--- config.mk ---
export PLATFORM = asap7
export DESIGN_NAME = slot_i2s_tx
export DESIGN_NICKNAME = d
export VERILOG_FILES = /design/src/rtl/slot_i2s_tx_pkg.sv /design/src/rtl/slot_i2s_tx_clkgen.sv /design/src/rtl/slot_i2s_tx.sv
export SDC_FILE = /design/constraint.sdc
export NUM_CORES = 1
export LEC_CHECK = 0
export ABC_AREA = 1
export BUFFER_PORTS_ARGS = -buffer_cell BUFx2_ASAP7_75t_R
export CAP_MARGIN = 20
export CORE_ASPECT_RATIO = 1.75
export CORE_MARGIN = 2.5
export CORE_UTILIZATION = 40
export CORNER = WC
export CTS_CLUSTER_DIAMETER = 40
export DETAILED_ROUTE_END_ITERATION = 16
export PLACE_DENSITY = 0.63
export SLEW_MARGIN = 0
export SYNTH_ARGS = -nofsm -noshare
export SYNTH_HDL_FRONTEND = slang
export SYNTH_SLANG_ARGS = --single-unit
--- constraint.sdc ---
# times in ps, capacitances in fF
create_clock -name mclk -period 490 [get_ports mclk]
set_clock_uncertainty 10 [all_clocks]
set_input_delay 73.5 -clock mclk [delete_from_list [all_inputs] [get_ports mclk]]
set_output_delay 73.5 -clock mclk [all_outputs]
set_load 5 [all_outputs]
--- src/rtl/slot_i2s_tx_pkg.sv ---
// Shared definitions for the slot I2S transmitter.
//   I2S_FRAME_BITS / I2S_HALF_BITS : bck periods per frame / per channel half
//   I2S_IDX_W                      : width of the frame bit index
//   i2s_tx_state_t                 : transmitter states IDLE, RUN, STOP
//   SlotMode                       : slot mode; only DAC2 and DAC8 transmit
package slot_i2s_tx_pkg;

    localparam int unsigned I2S_FRAME_BITS = 64;
    localparam int unsigned I2S_HALF_BITS  = 32;
    localparam int unsigned I2S_IDX_W      = $clog2(I2S_FRAME_BITS);

    typedef enum logic [1:0] {
        IDLE,
        RUN,
        STOP
    } i2s_tx_state_t;

    typedef enum logic [1:0] {
        ADC2,
        ADC8,
        DAC2,
        DAC8
    } SlotMode;

    function automatic logic is_dac(input SlotMode m);
        return (m == DAC2) || (m == DAC8);
    endfunction

endpackage

--- src/rtl/slot_i2s_tx_clkgen.sv ---
// Bit clock and frame timing generator for slot_i2s_tx.
// Ports:
//   mclk, reset_n : clock, asynchronous active-low reset
//   run           : high while the transmitter is active; low holds everything cleared
//   bck           : bit clock, BCK_HALF mclk per half-period, starts low
//   lrck          : 0 for bit index 0..31, 1 for 32..63; updated on bck falling edges
//   bit_idx       : current frame bit index 0..63
//   bck_fall      : strobe, high in the cycle whose edge drives bck low
//   frame_end     : strobe, bck_fall on the last bit (index wraps to 0)
module slot_i2s_clkgen
    import slot_i2s_tx_pkg::*;
#(
    parameter int unsigned BCK_HALF = 2
) (
    input  logic                 mclk,
    input  logic                 reset_n,
    input  logic                 run,
    output logic                 bck,
    output logic                 lrck,
    output logic [I2S_IDX_W-1:0] bit_idx,
    output logic                 bck_fall,
    output logic                 frame_end
);

    localparam int unsigned DIV_W = (BCK_HALF > 1) ? $clog2(BCK_HALF) : 1;

    logic [DIV_W-1:0]     div;
    logic                 tick;
    logic [I2S_IDX_W-1:0] next_idx;

    always_comb begin
        tick      = run && (div == DIV_W'(BCK_HALF - 1));
        bck_fall  = tick && bck;
        frame_end = bck_fall && (bit_idx == I2S_IDX_W'(I2S_FRAME_BITS - 1));
        next_idx  = bit_idx + I2S_IDX_W'(1);
    end

    always_ff @(posedge mclk or negedge reset_n) begin
        if (!reset_n) begin
            div     <= '0;
            bck     <= 1'b0;
            lrck    <= 1'b0;
            bit_idx <= '0;
        end else if (!run) begin
            div     <= '0;
            bck     <= 1'b0;
            lrck    <= 1'b0;
            bit_idx <= '0;
        end else if (tick) begin
            div <= '0;
            bck <= ~bck;
            if (bck) begin
                // index wraps 63->0 by natural overflow of the 6-bit counter
                bit_idx <= next_idx;
                lrck    <= (next_idx >= I2S_IDX_W'(I2S_HALF_BITS));
            end
        end else begin
            div <= div + DIV_W'(1);
        end
    end

endmodule

--- src/rtl/slot_i2s_tx.sv ---
// Slot I2S transmitter: accepts 8-channel frames into a one-frame holding
// register and serialises them as I2S on up to four data lines.
// Ports:
//   mclk, reset_n      : sole clock, asynchronous active-low reset
//   enable, mode       : run request and slot mode (DAC2 / DAC8 transmit)
//   in_data            : 8 samples, channel c at [c*SAMPLE_WIDTH +: SAMPLE_WIDTH]
//   in_valid, in_ready : frame handshake into the holding register
//   bck, lrck, sdata   : I2S lines (sdata[n] carries channels 2n / 2n+1)
//   oe                 : slot drive enable, high in RUN and STOP
//   underrun           : one-cycle pulse when a frame load finds no held frame
//   underrun_count     : saturating underrun counter
// Build option: define SLOT_I2S_UNDERRUN_COUNT_EN to include the underrun
// counter; otherwise underrun_count is tied to zero.
module slot_i2s_tx
    import slot_i2s_tx_pkg::*;
#(
    parameter int unsigned SAMPLE_WIDTH = 24,
    parameter int unsigned BCK_HALF     = 2
) (
    input  logic                      mclk,
    input  logic                      reset_n,
    input  logic                      enable,
    input  SlotMode                   mode,
    input  logic [8*SAMPLE_WIDTH-1:0] in_data,
    input  logic                      in_valid,
    output logic                      in_ready,
    output logic                      bck,
    output logic                      lrck,
    output logic [3:0]                sdata,
    output logic                      oe,
    output logic                      underrun,
    output logic [15:0]               underrun_count
);

    i2s_tx_state_t state, state_n;

    logic                      hold_full, hold_full_n;
    logic [8*SAMPLE_WIDTH-1:0] hold;
    logic [3:0][SAMPLE_WIDTH-1:0] sh_l, sh_r;

    logic                 start, load, xfer, run;
    logic [I2S_IDX_W-1:0] bit_idx, next_idx;
    logic                 bck_fall, frame_end;

    slot_i2s_clkgen #(
        .BCK_HALF(BCK_HALF)
    ) u_clkgen (
        .mclk      (mclk),
        .reset_n   (reset_n),
        .run       (run),
        .bck       (bck),
        .lrck      (lrck),
        .bit_idx   (bit_idx),
        .bck_fall  (bck_fall),
        .frame_end (frame_end)
    );

    always_comb begin
        start    = enable && is_dac(mode);
        xfer     = in_valid && in_ready;
        run      = (state != IDLE);
        next_idx = bit_idx + I2S_IDX_W'(1);
        load     = 1'b0;
        state_n  = state;
        case (state)
            IDLE: begin
                if (start) begin
                    state_n = RUN;
                    load    = 1'b1;
                end
            end
            default: begin
                // RUN and STOP share one rule: the start condition decides
                // whether the frame boundary reloads or returns to IDLE.
                if (frame_end) begin
                    state_n = start ? RUN : IDLE;
                    load    = start;
                end else begin
                    state_n = start ? RUN : STOP;
                end
            end
        endcase
        hold_full_n = hold_full;
        if (load) hold_full_n = 1'b0;
        if (xfer) hold_full_n = 1'b1;
    end

    always_ff @(posedge mclk or negedge reset_n) begin
        if (!reset_n) begin
            state     <= IDLE;
            hold_full <= 1'b0;
            hold      <= '0;
            in_ready  <= 1'b0;
            sh_l      <= '0;
            sh_r      <= '0;
            sdata     <= '0;
            oe        <= 1'b0;
            underrun  <= 1'b0;
        end else begin
            state     <= state_n;
            hold_full <= hold_full_n;
            in_ready  <= !hold_full_n;
            oe        <= (state_n != IDLE);
            underrun  <= load && !hold_full;
            if (xfer) hold <= in_data;

            if (load) begin
                // A load coincides with index 0, which always drives 0.
                sdata <= '0;
                for (int unsigned n = 0; n < 4; n++) begin
                    if (hold_full && (n == 0 || mode == DAC8)) begin
                        sh_l[n] <= hold[(2*n)*SAMPLE_WIDTH +: SAMPLE_WIDTH];
                        sh_r[n] <= hold[(2*n+1)*SAMPLE_WIDTH +: SAMPLE_WIDTH];
                    end else begin
                        sh_l[n] <= '0;
                        sh_r[n] <= '0;
                    end
                end
            end else if (bck_fall) begin
                if (next_idx[I2S_IDX_W-2:0] == '0) begin
                    sdata <= '0;
                end else begin
                    // Shift registers fill with zeros, so bits past the LSB drive 0.
                    for (int unsigned n = 0; n < 4; n++) begin
                        if (next_idx[I2S_IDX_W-1]) begin
                            sdata[n] <= sh_r[n][SAMPLE_WIDTH-1];
                            sh_r[n]  <= sh_r[n] << 1;
                        end else begin
                            sdata[n] <= sh_l[n][SAMPLE_WIDTH-1];
                            sh_l[n]  <= sh_l[n] << 1;
                        end
                    end
                end
            end
        end
    end

`ifdef SLOT_I2S_UNDERRUN_COUNT_EN
    always_ff @(posedge mclk or negedge reset_n) begin
        if (!reset_n) begin
            underrun_count <= '0;
        end else if (load && !hold_full && (underrun_count != '1)) begin
            underrun_count <= underrun_count + 16'd1;
        end
    end
`else
    assign underrun_count = '0;
`endif

endmodule

==> metrics, run 1 <==
Largest stage delay, worst path=between 100 and 150 ps; WS Path Type=register to register; Synth Register Bits=402; f_max=2.08 GHz; most frequent cells after synthesis=DFFASRHQNx1, OAI21x1, NOR2x1; design area=approximately 380 sq um; DR vias=20,700; Worst Setup End Kind=register; Crit-path slowest cell=DFFASRHQNx1; Critical Path, Cell by Cell=NAND2x2 > INVx1 > AOI21x1 > NOR3x2 > BUFx6f > BUFx6f > AOI21x1 > OAI21x1; die span in x=roughly 26 um; syn_area_per_cell=0.153 sq um; most common cell in the netlist=DFFASRHQNx1; area post-placement=342 sq um; deepest clock path buffer count=3; Lkg Pwr=3670 nW; fin nets=between 3,000 and 4,000; Synth Instances=1,991; hold slack=8.75 ps; Synth Flop Type=DFFASRHQNx1; clk slew on worst S/H paths=28 ps; sequential fraction of the synthesis area=0.501; VDD IR-drop max=~0.0042 V; FP Rows=134; M2 Wirelength=2540 um; CTS buffer count=23; Hold Path End=hold[157]; # IOs=approximately 220; Yosys top cell by area=DFFASRHQNx1; Area contributors post-synth=DFFASRHQNx1, OAI21x1, NOR2x1; Tmin final=between 400 and 500 ps; max-slew violations=0; WL/cell=2.02 um; ratio of cells with drive above 1 in the final layout=0.268; Fin Setup TNS=0 ps; die height=41.5 um; total clock sinks=around 400; Reg-to-Reg Start=state[1]; post-synthesis cell type count=28; synthesized cell area=about 300 sq um; WHS Path Cells=4; via-per-instance ratio=between 6 and 7; CP Launch Type=register; DRC Markers=0; worst-margin pin slew=~250 ps; DRT Pass-1 Iters=4; grt ovf=0; vias in the first global route=19,800; number of routed nets with antenna violations=0; setup slack, reg-to-reg=10 ps; GRT Util Overall=0.0726; area share of the largest cell type after synthesis=0.501; core area=around 750 sq um; Crit Path Max Fanout=30; Starting DRT DRC Count=461; worst hold start=in_data[157]; wire length on M4=532 um; Final period util=0.979; H-Tree Depth=1; FF-to-FF path depth=8; final WL=6540 um; PortBufs=206; Crit. Startpoint=state[1]; antenna cell count=0; Starting Density=0.405; Detail Placement HPWL=about 4600 um; Max-cap violations=0; Async SR Flop Fraction=1.00; outcome=finished, final reports clean; Worst EP arrival=588 ps; Hold Vio Cnt, Final=0; final setup fails=0; YS warnings=1; CTS tree=built; slew margin rel.=0.220; pwr dens=7240 mW/mm^2; largest net degree at the start of global routing=97; Hold Path Class=primary input to register; clk root buf=BUFx8; Worst Path Required=599 ps; Skew-Pair Late Insertion Delay=136 ps; Crit Reg-Reg Endpoint=sh_l[92]; gp weighted congestion=0.554; global-route wire length before repair=10,500 um; area grow syn2layout=25.3%; DR WL M3=3250 um; die area=between 0.001 and 0.0015 sq mm
## where the power goes
group | switching [mW] | internal [mW]
sequential | 0.189 | 1.08
clock | 0.267 | 0.287
combinational | 0.508 | 0.429
total | 0.965 | 1.79
## how the worst max path moves through the flow
stage	end	slack, ps
finish	sh_l[92]	10
CTS	sh_l[34]	1
global placement	sh_l[94]	15
global route	sh_r[93]	-0.09
detailed placement	sh_l[56]	6
floorplan	sh_l[10]	30
## layout by cell type (no fill, tap or decap), drive strengths merged
master,instances
AND2,53
AND3,99
AO21,199
AO32,1
AOI21,105
AOI22,1
BUF,727
CKINVDC,1
DFFASRHQN,402
INV,183
NAND2,155
NAND3,53
NOR2,206
NOR3,93
OA21,1
OAI21,276
OAI22,1
OR2,1
TIEHI,402
TIELO,16
XOR2,1
## per-layer routing
| layer | track usage | part of all wire | up-vias |
|---|---|---|---|
| M1 | - | - | 7995 |
| M2 | 0.169 | 0.39 | 11800 |
| M3 | 0.149 | 0.50 | 818 |
| M4 | 0.0192 | 0.081 | 132 |
| M5 | 0.0169 | 0.033 | 4 |
| M6 | 0 | 0 | 0 |
| M7 | 0 | 0 | - |
## final cells by class
cell class	instances	area [sq um]
multi-input cells	1245	131
clock inverters	8	0.977
tie cells	418	18.3
repair buffers	694	54.5
well taps	268	7.81
flip-flops and latches	402	152
fillers	3786	371
inverters	176	7.87
clock buffers	33	8.41
## state kept, by name, indices dropped and copies added (netlist names)
name              flops
u_clkgen.bck          1
underrun              1
sdata                 4
u_clkgen.div          1
u_clkgen.bit_idx      5
hold                192
sh_r                 96
oe                    1
in_ready              1
state                 2
hold_full             1
sh_l                 96
u_clkgen.lrck         1
## critical path, delay by kind of cell, from the launching register on
family                 cells  cell delay [ps]
AOI/OAI and AO/OA          3              101
buffers and inverters      3              136
DFF                        1              102
and+or+nand+nor            2               87
## timing repair
item                       4_1_cts  5_1_grt
pin swaps                        0        1
hold endpoints to repair       266        7
hold buffers                   383        7
setup buffers                    0        8
setup endpoints to repair       27      129
## cell families after synthesis
logic type	synth area share
and+or+nand+nor	0.225
AOI/OAI and AO/OA	0.205
DFF	0.501
buffers and inverters	0.0688
other	0.000287
xor gates and xnor gates	0.000527
## stage by stage
| step | utilization | power (mW) | instances | setup slack (ps) |
|---|---|---|---|---|
| floorplan | - | 2.02 | 2407 | 30.1 |
| global placement | 0.455 | 2.15 | 2805 | 15.3 |
| detailed placement | 0.455 | 2.16 | 2805 | 6.24 |
| CTS | 0.505 | 2.77 | 3229 | 1.10 |
| global route | 0.507 | 2.87 | 3244 | -0.0899 |
| finish | 0.507 | 2.76 | 3244 | 10.2 |
Power figures use the tool's default switching activity.
==> inputs of run 2 (changes only) <==
- clock period: 490 -> 518 ps (I/O delays scaled with it)
==> run 2 against run 1 <==
Against the previous run: final area shrank 1.8%; flip-flop and latch count did not move; largest power group unchanged; core utilization shrank 0.92 points; critical path type unchanged; wire length fell by 1.8%; largest cell class unchanged.
==> metrics, run 2 (synthesis results as in run 1) <==
design area=374 sq um (was 381 sq um); FP Rows=134 (unchanged); Starting DRT DRC Count=435 (was 461); GRT Util Overall=0.0710 (was 0.0726); grt ovf=0 (unchanged); hold slack=8.00 ps (was 8.75 ps); fin nets=3,069 (was 3,158); Final period util=0.961 (was 0.979); Crit Path Max Fanout=21 (was 30); worst-margin pin slew=276 ps (was 249 ps); die area=0.00107 sq mm (unchanged); global-route wire length before repair=10,300 um (was 10,500 um); Top Registers=hold: 192 flops, sh_l: 96 flops, sh_r: 96 flops (unchanged); Hold Path Class=primary input to register (unchanged); CP Launch Type=register (unchanged); Worst Path Required=599 ps (about the same); commonest cells after routing, fill and taps aside=BUFx2, DFFASRHQNx1, TIEHIx1 (unchanged); PortBufs=206 (unchanged); Lkg Pwr=3550 nW (was 3670 nW); DRC Markers=0 (unchanged); clk slew on worst S/H paths=25 ps (was 28 ps); vias in the first global route=19,300 (was 19,800); VDD IR-drop max=0.00384 V (was 0.00420 V); slew margin rel.=0.139 (was 0.220); WS Path Type=register to register (unchanged); Final Non-Filler Cells=3,155 (was 3,244); clk root buf=BUFx8 (unchanged); die span in x=25.9 um (unchanged); commonest non-fill, non-tap cell in the layout=BUFx2 (unchanged); deepest clock path buffer count=3 (unchanged); max reg flops=192 (unchanged); final setup margin=20.4 ps (was 10.2 ps); pre-CTS WS=28.6 ps (was 6.24 ps); area grow syn2layout=23.0% (was 25.3%); max-slew violations=0 (unchanged); final setup fails=0 (unchanged); largest net degree at the start of global routing=97 (unchanged); Fin Setup TNS=0 ps (unchanged); total clock sinks=402 (unchanged); unrepaired setup endpoints after global routing=yes; Worst Setup End Kind=register (unchanged); placed insts=2,790 (was 2,805); DRT Pass-1 Iters=4 (unchanged); core area=752 sq um (unchanged); Tmin final=498 ps (was 480 ps); outcome=finished, final reports clean (unchanged); Largest Register=hold (unchanged); DR vias=20,100 (was 20,700); fillcell total=3,694 (was 3,786); Skew-Pair Late Insertion Delay=137 ps (was 136 ps); H-Tree Depth=1 (unchanged); final WL=6430 um (was 6540 um); WL/cell=2.04 um (was 2.02 um); # IOs=223 (unchanged); die height=41.5 um (unchanged); antenna cell count=0 (unchanged); ratio of cells with drive above 1 in the final layout=0.246 (was 0.268); CTS buffer count=22 (was 23); Hold Vio Cnt, Final=0 (unchanged); number of routed nets with antenna violations=0 (unchanged); gp weighted congestion=0.552 (was 0.554); pwr dens=6860 mW/mm^2 (was 7240 mW/mm^2); Detail Placement HPWL=4570 um (was 4630 um); CTS tree=built (unchanged); Starting Density=0.405 (unchanged); via-per-instance ratio=6.36 (was 6.39); Max-cap violations=0 (unchanged); Worst EP arrival=578 ps (was 588 ps); area post-placement=341 sq um (was 342 sq um); f_max=2.01 GHz (was 2.08 GHz)
==> run 2: final cells by class <==
cell class	instances	area (sq um)	area share
clock buffers	28	7.70	0.0206
clock inverters	12	1.81	0.00483
inverters	176	7.87	0.0210
multi-input cells	1245	131	0.350
flip-flops and latches	402	152	0.407
well taps	268	7.81	0.0209
tie cells	418	18.3	0.0488
repair buffers	606	47.4	0.127
==> run 2: routing by layer <==
| layer | wire [um] | global-route usage |
|---|---|---|
| M2 | 2530 | 0.166 |
| M7 | 0 | 0 |
| M4 | 505 | 0.0177 |
| M6 | 0 | 0 |
| M3 | 3170 | 0.145 |
| M5 | 219 | 0.0173 |
==> run 2: final timing paths <==
check / startpoint / end / slack [ps] / depth (start not counted)
hold / removal: in_data[110] / hold[110] / 8 / 4
setup reg to reg: u_clkgen.bck / sh_r[85] / 20 / 9
max in group asynchronous: reset_n / sh_l[3] / 399 / 3
hold reg to reg: hold[120] / sh_r[48] / 65 / 1
setup / recovery: u_clkgen.bck / sh_r[85] / 20 / 9
min in group asynchronous: reset_n / sh_r[86] / 9 / 3
==> run 2: what timing repair did <==
item	in CTS	in global routing
cloned	0	0
setup endpoints to repair	1	11
hold buffers	307	18
setup buffers	0	0
hold endpoints to repair	246	18
==> run 2: per-stage QoR <==
stage	util	power, mW
2_1_floorplan	-	1.91
3_3_place_gp	0.453	2.03
3_5_place_dp	0.453	2.04
4_1_cts	0.496	2.59
5_1_grt	0.498	2.67
6_report	0.498	2.57
==> run 2: critical path, stage by stage, from the launching register on <==
cell and delay [ps]:
DFFASRHQNx1 119, NOR2x2 47, NAND2x1 46, NOR2x1 26, NAND2x1 24, BUFx6f 40, BUFx6f 45, NAND2x1 35
OAI21x1 23, OAI21x1 21
==> run 2: power by group <==
group	internal [mW]	total, mW	switching [mW]
clock network	0.256	0.513	0.256
logic	0.385	0.862	0.474
registers	1.02	1.20	0.177
total	1.66	2.57	0.907
